===== src/rtl/euler_pkg.sv =====
// Shared types and constants for the Euler solver-bank scheduler.
package euler_pkg;

   localparam int SUM_W = 32;
   localparam int CYC_W = 32;

   typedef enum logic [1:0] {
      IDLE   = 2'd0,
      LAUNCH = 2'd1,
      RUN    = 2'd2,
      RESP   = 2'd3
   } state_e;

   typedef enum logic [1:0] {
      ERR_OK  = 2'd0,
      ERR_IDX = 2'd1,
      ERR_TMO = 2'd2
   } err_e;

endpackage


===== src/rtl/euler_core_mux.sv =====
// Combinational core selection: picks the addressed core's IsEnd/sum and
// produces the one-hot Init decode. Out-of-range indices select nothing.
module euler_core_mux
   import euler_pkg::*;
#(
   parameter int N_CORES = 4,
   parameter int IDX_W   = 2
) (
   input  logic [IDX_W-1:0]         idx_i,
   input  logic [N_CORES-1:0]       core_end_i,
   input  logic [SUM_W*N_CORES-1:0] core_sum_i,
   output logic                     end_o,
   output logic [SUM_W-1:0]         sum_o,
   output logic [N_CORES-1:0]       onehot_o
);

   logic [SUM_W-1:0] sum_masked [N_CORES];

   for (genvar gi = 0; gi < N_CORES; gi++) begin : g_sel
      assign onehot_o[gi]   = (idx_i == IDX_W'(gi));
      assign sum_masked[gi] = onehot_o[gi] ? core_sum_i[SUM_W*gi +: SUM_W] : '0;
   end

   assign end_o = |(onehot_o & core_end_i);

   // Masked OR-tree: at most one term is non-zero.
   always_comb begin
      sum_o = '0;
      for (int k = 0; k < N_CORES; k++) begin
         sum_o = sum_o | sum_masked[k];
      end
   end

endmodule


===== src/rtl/euler_sched.sv =====
// Job sequencer for a bank of Euler solver cores: launch, wait for IsEnd, report.
// Optional run watchdog enabled by defining EULER_SCHED_TIMEOUT_EN.
module euler_sched
   import euler_pkg::*;
#(
   parameter int N_CORES     = 4,
   parameter int IDX_W       = 2,
   parameter int INIT_CYCLES = 2,
   parameter int TIMEOUT     = 1048576
) (
   input  logic                     CLK,
   input  logic                     RST_N,
   input  logic                     ReqValid,
   input  logic [IDX_W-1:0]         ReqIdx,
   output logic                     ReqReady,
   output logic [N_CORES-1:0]       CoreInit,
   input  logic [N_CORES-1:0]       CoreEnd,
   input  logic [SUM_W*N_CORES-1:0] CoreSum,
   output logic                     RspValid,
   input  logic                     RspReady,
   output logic [SUM_W-1:0]         RspData,
   output logic [IDX_W-1:0]         RspIdx,
   output logic [CYC_W-1:0]         RspCycles,
   output logic [1:0]               RspErr,
   output logic                     Busy
);

   localparam int                LCNT_W    = $clog2(INIT_CYCLES + 1);
   localparam logic [LCNT_W-1:0] LCNT_LAST = LCNT_W'(INIT_CYCLES);
   localparam logic [CYC_W-1:0]  CYC_MAX   = '1;
   localparam logic [CYC_W-1:0]  TMO_LIMIT = CYC_W'(TIMEOUT);
`ifdef EULER_SCHED_TIMEOUT_EN
   localparam bit                TMO_EN    = 1'b1;
`else
   localparam bit                TMO_EN    = 1'b0;
`endif

   state_e             state_q, state_d;
   logic [IDX_W-1:0]   idx_q, idx_d;
   logic [LCNT_W-1:0]  lcnt_q, lcnt_d;
   logic [N_CORES-1:0] init_q, init_d;
   logic [CYC_W-1:0]   cnt_q, cnt_d;
   logic [SUM_W-1:0]   data_q, data_d;
   logic [CYC_W-1:0]   cyc_q, cyc_d;
   err_e               err_q, err_d;

   logic               sel_end;
   logic [SUM_W-1:0]   sel_sum;
   logic [N_CORES-1:0] sel_onehot;
   logic               bad_idx;
   logic               tmo_hit;

   euler_core_mux #(
      .N_CORES (N_CORES),
      .IDX_W   (IDX_W)
   ) u_mux (
      .idx_i      (idx_q),
      .core_end_i (CoreEnd),
      .core_sum_i (CoreSum),
      .end_o      (sel_end),
      .sum_o      (sel_sum),
      .onehot_o   (sel_onehot)
   );

   assign bad_idx = (32'(ReqIdx) >= 32'(N_CORES));
   assign tmo_hit = TMO_EN && (cnt_q == TMO_LIMIT);

   // State and datapath registers; reset also drops CoreInit immediately.
   always_ff @(posedge CLK or negedge RST_N) begin
      if (!RST_N) begin
         state_q <= IDLE;
         idx_q   <= '0;
         lcnt_q  <= '0;
         init_q  <= '0;
         cnt_q   <= '0;
         data_q  <= '0;
         cyc_q   <= '0;
         err_q   <= ERR_OK;
      end else begin
         state_q <= state_d;
         idx_q   <= idx_d;
         lcnt_q  <= lcnt_d;
         init_q  <= init_d;
         cnt_q   <= cnt_d;
         data_q  <= data_d;
         cyc_q   <= cyc_d;
         err_q   <= err_d;
      end
   end

   always_comb begin
      state_d = state_q;
      idx_d   = idx_q;
      lcnt_d  = lcnt_q;
      init_d  = init_q;
      cnt_d   = cnt_q;
      data_d  = data_q;
      cyc_d   = cyc_q;
      err_d   = err_q;
      unique case (state_q)
         IDLE: begin
            if (ReqValid) begin
               idx_d = ReqIdx;
               if (bad_idx) begin
                  state_d = RESP;
                  data_d  = '0;
                  cyc_d   = '0;
                  err_d   = ERR_IDX;
               end else begin
                  state_d = LAUNCH;
                  lcnt_d  = '0;
               end
            end
         end
         // Init goes high on the first LAUNCH edge and stays for INIT_CYCLES cycles.
         LAUNCH: begin
            if (lcnt_q == LCNT_LAST) begin
               state_d = RUN;
               init_d  = '0;
               cnt_d   = CYC_W'(1);
            end else begin
               init_d  = sel_onehot;
               lcnt_d  = lcnt_q + LCNT_W'(1);
            end
         end
         RUN: begin
            cnt_d = (cnt_q == CYC_MAX) ? cnt_q : cnt_q + CYC_W'(1);
            if (sel_end) begin
               state_d = RESP;
               data_d  = sel_sum;
               cyc_d   = cnt_q;
               err_d   = ERR_OK;
            end else if (tmo_hit) begin
               state_d = RESP;
               data_d  = '0;
               cyc_d   = TMO_LIMIT;
               err_d   = ERR_TMO;
            end
         end
         RESP: begin
            if (RspReady) begin
               state_d = IDLE;
            end
         end
         default: state_d = IDLE;
      endcase
   end

   always_comb begin
      ReqReady = (state_q == IDLE);
      Busy     = (state_q != IDLE);
      RspValid = (state_q == RESP);
   end

   assign CoreInit  = init_q;
   assign RspData   = data_q;
   assign RspIdx    = idx_q;
   assign RspCycles = cyc_q;
   assign RspErr    = err_q;

endmodule


===== config.mk =====
export PLATFORM = ihp-sg13g2
export DESIGN_NAME = euler_sched
export DESIGN_NICKNAME = d
export VERILOG_FILES = /design/src/rtl/euler_pkg.sv /design/src/rtl/euler_core_mux.sv /design/src/rtl/euler_sched.sv
export SDC_FILE = /design/constraint.sdc
export NUM_CORES = 1
export LEC_CHECK = 0
export ABC_AREA = 1
export BUFFER_PORTS_ARGS = -buffer_cell sg13g2_buf_2
export CAP_MARGIN = 5
export CORE_ASPECT_RATIO = 1.25
export CORE_MARGIN = 17
export CORE_UTILIZATION = 57
export DETAILED_ROUTE_END_ITERATION = 8
export GPL_TIMING_DRIVEN = 0
export PLACE_DENSITY = 0.88
export SLEW_MARGIN = 20
export SYNTH_ARGS = -nofsm -noshare
export SYNTH_HDL_FRONTEND = slang
export SYNTH_HIERARCHICAL = 1
export SYNTH_SLANG_ARGS = --single-unit

===== constraint.sdc =====
create_clock -name CLK -period 4.61 [get_ports CLK]
set_input_delay 0.461 -clock CLK [delete_from_list [all_inputs] [get_ports CLK]]
set_output_delay 0.461 -clock CLK [all_outputs]
set_load 0.01 [all_outputs]

==> impl_metrics.csv, run 1 <==
group,metric,value,unit
outcome,status,"finished with violations",
outcome,violations,"fanout limit",
finish,instances_no_fill,1064,
pwr,peakVddDrop,8.789,mV
grt,gr-total-overflow,0,
floorplan,initial_core_util,58.71,%
finish,finalNetCount,1198,
yosys,synthFlopType,"dfrbpq_1",
floorplan,tapCellCount,0,
sta,fin_crit,3.215,ns
floorplan,die_y,192.7,um
setup_path,critPathRequiredTime,4.78,ns
cts,cts-resized-gates,0,
finish,drive_gt1_share,33.74,%
pwr,power_density,247.4,nW/um2
setup_path,critPathKind,"reg2reg",
grt,grt_pass1_wl,42730,um
finish,final_cell_area,14600,um2
pwr,p_leak,423.2,nW
worst_hold_path,holdCritStartpoint,"RspCycles[9]$_DFFE_PN0P_",
drt,first_pass_iters,5,
drt,routedWlPerCell,27.03,um
grt,track_usage,12.30,%
sta,fmax,311.0,MHz
sta,finalClockSkew,0.003601,ns
drt,first_iter_violations,396,
sta,setup_ws,1.395,ns
setup_path,cp-startpoint,"cnt_q[0]$_DFFE_PN0P_",
yosys,syn_avg_cell_area,14.86,um2
floorplan,die_area,31020,um2
setup_path,end_kind,"flop",
sta,drv_slew,0,
floorplan,die_w,161.0,um
place,preCtsSetupSlack,1.512,ns
sta,drv_fanout,1,
setup_path,crit_arrival,3.39,ns
finish,area_delta_synth_final,27.06,%
finish,final_core_util,74.60,%
cts,clock_latency,0.29,ns
cts,cts.clk_slew.worst_paths,0.03,ns
floorplan,num_rows,41,
sta,rsz0062_at_grt,"false",
finish,diodes,0,
drt,routed_wl,28760,um
drt,vias_per_cell,5.782,
setup_path,r2r_start,"cnt_q[0]$_DFFE_PN0P_",
cts,cts_hold_buf,0,
sta,hold_viol,0,
sta,hold-worst-slack,0.2854,ns
cts,cts.path.max_buffers,2,
place,place_congestion,0.5110,
yosys,syn-cell-area,11490,um2
place,numPortBuffers,210,
grt,grt_pass1_vias,5969,
sta,relSlewSlack,86.19,%
setup_path,crit_path_start_kind,"flop",
yosys,synth_cells,773,
floorplan,fp.coreArea,19560,um2
sta,setup_viol,0,
pwr,finalPower,3.611,mW
cts,numClockSinks,106,
yosys,ys_warn_count,4,
worst_hold_path,hold_class,"reg2reg",
yosys,synth-seq-area-share,45.21,%
sta,tightest_slew,0.3463,ns
place,placed_cells,1041,
sta,final.setup.tns,0,ns
yosys,synth_seq_cells,106,
place,place_hpwl,23320,um
setup_path,crit_fanout,8,
grt,grt_max_degree,17,
yosys,synth_cell_types,25,
cts,h-tree-depth,4,
sta,finalCritPeriodShare,69.75,%
cts,clockRootBuffer,"buf_8",
floorplan,boundaryPins,213,
place,postPlaceCellArea,13810,um2
cts,cts_buffers,17,
job,max_cap_violations,0,
cts,postCtsSetupBuffers,0,
drt,dr_total_vias,6152,
drt,drc,0,
cts,tritoncts,"built",
grt,grt_antenna_before_repair,0,
drt,antenna_left,0,
cell type report:
cell class,count,area [um2]
repair buffers,267,2319
clock inverters,6,32.66
clock buffers,17,749.3
multi-input cells,524,5115
fillers,884,4970
inverters,99,557.0
tie cells,2,14.52
plain buffers,43,615.1
flip-flops and latches,106,5193
cell usage after synthesis, types with 3 or more instances:
library cell / number / area (um2)
buf_1: 21 / 152.4
buf_2: 5 / 45.36
buf_4: 3 / 43.55
buf_8: 12 / 283.0
dfrbpq_1: 106 / 5193
inv_1: 97 / 528.0
mux2_1: 34 / 616.9
nand2_1: 137 / 994.3
nand2_2: 16 / 174.2
nand3_1: 33 / 299.4
nand4_1: 37 / 402.8
nor2_1: 82 / 595.1
nor2b_1: 12 / 108.9
nor2b_2: 87 / 1105
nor3_1: 34 / 308.4
nor3_2: 5 / 81.65
o21ai_1: 42 / 381.0
placed cells by master (no fill, tap or decap), types with 12 or more instances in the layout:
master	netlist	layout
buf_2	5	215
nand2_1	137	137
dfrbpq_1	106	106
inv_1	97	103
nor2b_2	87	87
nor2_1	82	82
buf_1	21	78
o21ai_1	42	42
nand4_1	37	37
mux2_1	34	34
nor3_1	34	34
nand3_1	33	33
buf_16	2	18
nand2_2	16	16
buf_8	12	13
nor2b_1	12	12
routing by layer:
layer | GRT usage (%) | vias to the layer above | wire length (um)
Metal2 | 32.29 | 2821 | 15070
Metal1 | - | 3106 | -
Metal4 | 0.6201 | 4 | 1650
Metal5 | 0 | - | 53
Metal3 | 18.13 | 221 | 11990
critical path, stage by stage, from the launching register on:
cell and delay (ns):
dfrbpq_1 0.23, nand3_1 0.21, nor3_2 0.13, nand4_1 0.24
nor3_2 0.14, nand4_1 0.23, nor3_2 0.14, nand4_1 0.24
nor3_2 0.14, nand4_1 0.25, nor3_2 0.18, nand4_1 0.29
nand2_2 0.19, buf_8 0.12, buf_1 0.17, nand4_1 0.14
nand2_1 0.06
kinds of logic (layout without fill, tap and decap cells):
group	count (synthesis)	count (layout)	share of synthesized area, %
compound gates	45	45	3.569
flops	106	106	45.21
other cells	1	2	0.06318
mux	34	34	5.370
buf+inv	142	432	10.20
simple gates	445	445	35.59
path summary, 6_finish.rpt:
check | slack (ns) | cells after the start | end
min in group asynchronous | 0.64 | 3 | lcnt_q[0]$_DFFE_PN0P_
min reg2reg | 0.29 | 2 | RspCycles[9]$_DFFE_PN0P_
max reg2reg | 1.39 | 16 | cnt_q[9]$_DFFE_PN0P_
min | 0.29 | 2 | RspCycles[9]$_DFFE_PN0P_
max in group asynchronous | 3.16 | 6 | RspData[24]$_DFFE_PN0P_
max | 1.39 | 16 | cnt_q[9]$_DFFE_PN0P_
flip-flops by register name, indices dropped and copies added (netlist names):
register,flops
CoreInit,4
state_q,2
RspCycles,32
RspIdx,2
cnt_q,32
RspData,32
lcnt_q,2
power breakdown:
part / switching [mW] / internal [mW] / total (mW)
Clock: 0.268 / 0.523 / 0.792
Combinational: 0.693 / 0.555 / 1.25
Sequential: 0.0706 / 1.50 / 1.57
No activity file was read; power rests on OpenSTA's default activity.
==> run 2, diff against run 1 <==
- ABC_AREA: 1 -> 0
- CORE_UTILIZATION: 57 -> 52
- PLACE_DENSITY: 0.88 -> 0.82
- clock period: 4.61 -> 3.2 ns (I/O delays scaled with it)
==> impl_metrics.csv, run 2 <==
group,metric,value,unit
outcome,status,"finished with violations",
outcome,violations,"fanout limit",
sta,rsz0062_at_grt,"false",
yosys,yosys-top-cells-area,"dfrbpq_1 50%, mux4_1 12%, mux2_1 12%",
drt,wl_metal2,12550,um
yosys,synth-seq-area-share,49.72,%
cts,cts.clk_slew.worst_paths,0.03,ns
setup_path,cpPeakStageDelay,0.41,ns
drt,dr_total_vias,4772,
place,place_congestion,0.6634,
place,postPlaceCellArea,12660,um2
pwr,power_density,378.0,nW/um2
yosys,synth_seq_cells,106,
cts,clock_latency,0.31,ns
yosys,ys_warn_count,4,
sta,drv_slew,0,
drt,routedWlPerCell,32.73,um
sta,fin_crit,2.120,ns
grt,grt_pass1_vias,5099,
finish,layout_commonest_cell,"buf_2",
sta,drv_fanout,1,
sta,relSlewSlack,79.33,%
setup_path,worst-path-buf-inv,6,
sta,finalClockSkew,0.02790,ns
setup_path,crit_path_start_kind,"flop",
sta,finalCritPeriodShare,66.25,%
sta,fmax,471.7,MHz
grt,gr-total-overflow,0,
pwr,finalPower,5.082,mW
grt,grt_max_degree,17,
grt,grt_antenna_before_repair,0,
setup_path,crit_arrival,2.29,ns
sta,final.setup.tns,0,ns
place,place_hpwl,20240,um
finish,drive_gt1_share,32.53,%
sta,hold_viol,0,
finish,diodes,0,
cts,postCtsSetupBuffers,0,
drt,wl_metal3,11120,um
worst_hold_path,hold_class,"in2reg",
cts,cts_hold_buf,0,
pwr,p_clk_share,22.4,%
setup_path,cpLargestDelayFamily,"buffers and inverters",
sta,setup_viol,0,
cts,h-tree-depth,4,
finish,final_core_util,68.71,%
pwr,peakVddDrop,6.689,mV
pwr,p_seq_share,45.3,%
yosys,syn-cell-area,10440,um2
drt,vias_per_cell,6.363,
finish,final_cell_area,13440,um2
cts,tritoncts,"built",
setup_path,cp_cell_sequence,"buf_16 > buf_1 > buf_16 > mux4_1 > nand2_1 > buf_1 > buf_1 > buf_1 > mux2_1",
finish,finalNetCount,884,
floorplan,num_rows,41,
pwr,p_comb_share,32.3,%
yosys,synth.most_common_cell,"dfrbpq_1",
cts,cts_buffers,17,
setup_path,crit_fanout,8,
floorplan,die_w,160.8,um
grt,grt_pass1_wl,36960,um
floorplan,initial_core_util,53.38,%
yosys,syn_avg_cell_area,22.03,um2
yosys,yosys.area.top_type,"dfrbpq_1",
pwr,internal-power,3.922,mW
floorplan,fp.coreArea,19560,um2
setup_path,end_kind,"flop",
setup_path,critPathRequiredTime,3.37,ns
floorplan,boundaryPins,213,
drt,drc,0,
setup_path,critPathKind,"reg2reg",
setup_path,cpMostUsedCell,"buf_1",
drt,first_iter_violations,277,
sta,tightest_slew,0.5183,ns
cts,cts.path.max_buffers,2,
cts,clockRootBuffer,"buf_8",
floorplan,tapCellCount,0,
setup_path,ff2ff_setup_slack,1.08,ns
pwr,swShare,22.81,%
finish,area_delta_synth_final,28.72,%
cts,numClockSinks,106,
setup_path,crit_slowest_cell,"buf_1",
yosys,synth_cell_types,32,
floorplan,die_area,30940,um2
drt,antenna_left,0,
floorplan,die_y,192.4,um
yosys,yosys.area.top_type_share,49.72,%
finish,final_cell_mix,"213 x buf_2, 106 x dfrbpq_1, 74 x buf_1",
cts,cts-resized-gates,0,
sta,hold-worst-slack,0.2034,ns
yosys,synthFlopType,"dfrbpq_1",
grt,track_usage,10.72,%
drt,routed_wl,24550,um
drt,first_pass_iters,4,
place,numPortBuffers,210,
yosys,synth_common_cells,"106 x dfrbpq_1, 70 x mux2_1, 34 x mux4_1",
drt,dr_wl_metal4,887,um
pwr,p_leak,497.7,nW
pwr,p_switching,1.159,mW
job,max_cap_violations,0,
yosys,synth_cells,474,
run 2: changes by cell type after synthesis, sizes merged, moves of 13 or more:
| cell | previous run | this run |
|---|---|---|
| nor2b | 99 | 5 |
| nor3 | 39 | 4 |
| nand4 | 37 | 19 |
| nand2 | 153 | 27 |
| inv | 99 | 14 |
| nor2 | 82 | 19 |
| a21oi | 2 | 15 |
| and2 | 1 | 17 |
| a21o | 0 | 17 |
| o21ai | 42 | 24 |
| mux2 | 34 | 70 |
| mux4 | 0 | 34 |
| nand3 | 33 | 12 |
run 2: cell families after synthesis:
logic type      after synthesis  synth area share, %
flops                       106                49.72
compound gates               62                6.131
xor+xnor                     10                1.390
simple gates                130                11.71
other cells                   1              0.06949
buf+inv                      61                6.411
mux                         104                24.57
run 2: final timing paths:
check | start | depth (start not counted) | endpoint
worst max-delay path | RspIdx[0]$_DFFE_PN0P_ | 9 | RspData[0]$_DFFE_PN0P_
worst min-delay path | ReqIdx[0] | 2 | RspIdx[0]$_DFFE_PN0P_
worst max register to register | RspIdx[0]$_DFFE_PN0P_ | 9 | RspData[0]$_DFFE_PN0P_
worst min register to register | RspCycles[22]$_DFFE_PN0P_ | 2 | RspCycles[22]$_DFFE_PN0P_
max in group asynchronous | RST_N | 5 | RspData[24]$_DFFE_PN0P_
min in group asynchronous | RST_N | 2 | cnt_q[10]$_DFFE_PN0P_
run 2: layout make-up:
| cell class | count | area, um2 |
|---|---|---|
| plain buffers | 47 | 593.3 |
| tie cells | 2 | 14.52 |
| fillers | 854 | 6122 |
| multi-input cells | 306 | 4574 |
| flip-flops and latches | 106 | 5193 |
| inverters | 14 | 76.20 |
| clock buffers | 17 | 749.3 |
| repair buffers | 252 | 2210 |
| clock inverters | 6 | 32.66 |
run 2: worst reg2reg max path, stage by stage (launching register included):
cell and delay, ns:
dfrbpq_1 0.24, buf_16 0.11, buf_1 0.41, buf_16 0.19, mux4_1 0.15, nand2_1 0.04, buf_1 0.16, buf_1 0.18
buf_1 0.29, mux2_1 0.22
run 2: per-layer routing:
layer / GRT usage (%) / share of wire (%)
Metal4: 0.5037 / 3.6
Metal2: 26.96 / 51
Metal5: 0 / 0
Metal3: 16.72 / 45
run 2: power by group through the flow:
stage	logic, mW	registers (mW)	clock network [mW]
finish	1.64	2.30	1.14
floorplan	1.06	2.34	0
CTS	1.64	2.30	1.15
global route	1.74	2.32	1.20
global placement	1.52	2.31	0
detailed placement	1.65	2.31	0
run 2: metrics by stage:
stage	std cells	setup WS, ns
global route	750	0.9398
detailed placement	727	1.108
floorplan	475	1.745
global placement	685	1.360
CTS	750	1.077
finish	750	1.080
==> run 3, diff against run 2 <==
- ABC_AREA: 0 -> 1
- CORE_UTILIZATION: 52 -> 48
- PLACE_DENSITY: 0.82 -> 0.78
- clock period: 3.2 -> 1.8 ns (I/O delays scaled with it)
==> impl_metrics.csv, run 3 (synthesis gave the netlist of run 1 again) <==
group,metric,value,unit
place,place_hpwl,23150,um
drt,wl_metal2,15900,um
sta,drv_slew,0,
drt,drc,0,
pwr,swShare,28.31,%
drt,first_iter_violations,425,
sta,final.setup.tns,-19.73,ns
sta,relSlewSlack,85.75,%
cts,cts_buffers,17,
finish,finalNetCount,1225,
setup_path,cpPeakStageDelay,0.20,ns
setup_path,crit_path_start_kind,"flop",
sta,rsz0062_at_grt,"true",
cts,clock_latency,0.30,ns
drt,dr_wl_metal4,1175,um
finish,multi_input_area,5122,um2
drt,vias_per_cell,5.632,
place,postPlaceCellArea,13800,um2
pwr,p_switching,2.668,mW
floorplan,initial_core_util,49.02,%
pwr,internal-power,6.756,mW
pwr,peakVddDrop,12.87,mV
sta,hold-worst-slack,0.07771,ns
cts,cts.clk_slew.worst_paths,0.03,ns
grt,grt_antenna_before_repair,0,
setup_path,crit_arrival,2.64,ns
cts,tritoncts,"built",
finish,final_cell_area,15050,um2
sta,finalClockSkew,0.007247,ns
pwr,p_clk_share,21.6,%
setup_path,critPathRequiredTime,1.97,ns
pwr,p_seq_share,42.7,%
setup_path,end_kind,"flop",
pwr,power_density,626.2,nW/um2
place,numPortBuffers,210,
finish,layout_commonest_cell,"buf_2",
drt,routedWlPerCell,26.77,um
drt,first_pass_iters,5,
cts,clockRootBuffer,"buf_8",
floorplan,tapCellCount,0,
sta,setup_ws,-0.6628,ns
sta,fmax,406.0,MHz
floorplan,boundaryPins,213,
sta,tightest_slew,0.3574,ns
floorplan,die_y,207.0,um
sta,setup_viol,32,
drt,wl_metal3,12130,um
floorplan,die_area,35670,um2
cts,h-tree-depth,4,
finish,fillers,1231,
setup_path,crit_fanout,8,
outcome,violations,"fanout limit, setup timing",
floorplan,fp.coreArea,23430,um2
finish,diodes,0,
finish,instances_no_fill,1091,
worst_hold_path,hold_class,"in2reg",
pwr,p_leak,628.3,nW
drt,routed_wl,29200,um
grt,grt_pass1_vias,6066,
finish,area_delta_synth_final,31.02,%
drt,antenna_left,0,
floorplan,die_w,172.4,um
sta,finalCritPeriodShare,136.8,%
grt,grt_pass1_wl,42680,um
drt,dr_total_vias,6145,
grt,track_usage,10.74,%
sta,fin_crit,2.463,ns
floorplan,num_rows,45,
setup_path,cp_cell_sequence,"nand3_1 > nor3_2 > nand4_1 > nor3_2 > nand4_1 > nor3_2 > nand4_1 > nor3_2 > nand4_1 > nor3_2 > nand4_1 > nand2_2 > buf_8 > buf_16 > nand4_1 > nand2_1",
setup_path,critPathKind,"reg2reg",
sta,hold_viol,0,
place,place_congestion,0.4796,
setup_path,cpMostUsedCell,"nand4_1",
cts,numClockSinks,106,
cts,cts.path.max_buffers,2,
outcome,status,"finished with violations",
finish,drive_gt1_share,35.66,%
place,preCtsSetupSlack,-1.260,ns
finish,ff_latch_area,5202,um2
pwr,p_comb_share,35.7,%
sta,drv_fanout,1,
grt,grt_max_degree,17,
setup_path,crit_slowest_cell,"nand4_1",
finish,final_cell_mix,"223 x buf_2, 136 x nand2_1, 103 x inv_1",
place,placed_cells,1039,
grt,gr-total-overflow,0,
job,max_cap_violations,0,
[run 3: cell types whose count changed in the layout (fill, tap and decap cells not counted), sizes merged, moves of 17 or more]
cell / delta
a21o: -17
buf: +38
inv: +85
mux2: -36
mux4: -34
nand2: +126
nand3: +21
nand4: +18
nor2: +63
nor2b: +94
nor3: +35
o21ai: +18
[run 3: layout make-up]
cell class | count | area share [%]
flip-flops and latches | 106 | 34.56
multi-input cells | 524 | 34.03
repair buffers | 295 | 18.34
clock buffers | 17 | 4.979
plain buffers | 42 | 4.075
inverters | 99 | 3.701
clock inverters | 6 | 0.2170
tie cells | 2 | 0.09644
[run 3: stage by stage]
step | total power [mW] | utilization (%)
after global placement | 6.968 | 57.19
after global routing | 9.863 | 64.23
after CTS | 9.418 | 63.89
final | 9.425 | 64.23
after floorplan | 6.019 | -
after detailed placement | 7.216 | 58.89
[run 3: per-layer routing]
layer,GRT usage [%],vias to the layer above,share of wire (%)
Metal1,-,3161,-
Metal2,28.62,2788,54
Metal3,15.66,196,42
Metal4,0.03769,0,4.0
Metal5,0,-,0
[run 3: timing repair]
action,4_1_cts,5_1_grt
setup buffers,34,6
hold buffers,0,0
setup endpoints to repair,97,82
pin swaps,15,17
resized for setup,34,16
[run 3: worst max-delay path: cells and delay by family, from the launching register on]
| family | cells | cell delay, ns |
|---|---|---|
| buf+inv | 2 | 0.19 |
| flops | 1 | 0.19 |
| simple gates | 14 | 1.96 |
[run 3: power groups by stage]
stage	clock, mW	combinational (mW)	sequential [mW]
after global routing	2.15	3.65	4.06
final	2.04	3.36	4.02
after floorplan	0	1.91	4.10
after CTS	2.07	3.32	4.03
after detailed placement	0	3.16	4.05
after global placement	0	2.92	4.05
[run 3: worst paths after layout]
| check | depth (start not counted) | slack (ns) | start | to |
|---|---|---|---|---|
| min in group asynchronous | 2 | 0.33 | RST_N | RspData[25]$_DFFE_PN0P_ |
| max reg2reg | 16 | -0.66 | cnt_q[1]$_DFFE_PN0P_ | cnt_q[13]$_DFFE_PN0P_ |
| max | 16 | -0.66 | cnt_q[1]$_DFFE_PN0P_ | cnt_q[13]$_DFFE_PN0P_ |
| min | 2 | 0.08 | ReqIdx[0] | RspIdx[0]$_DFFE_PN0P_ |
| min reg2reg | 2 | 0.29 | RspCycles[30]$_DFFE_PN0P_ | RspCycles[30]$_DFFE_PN0P_ |
| max in group asynchronous | 4 | 0.86 | RST_N | RspData[26]$_DFFE_PN0P_ |
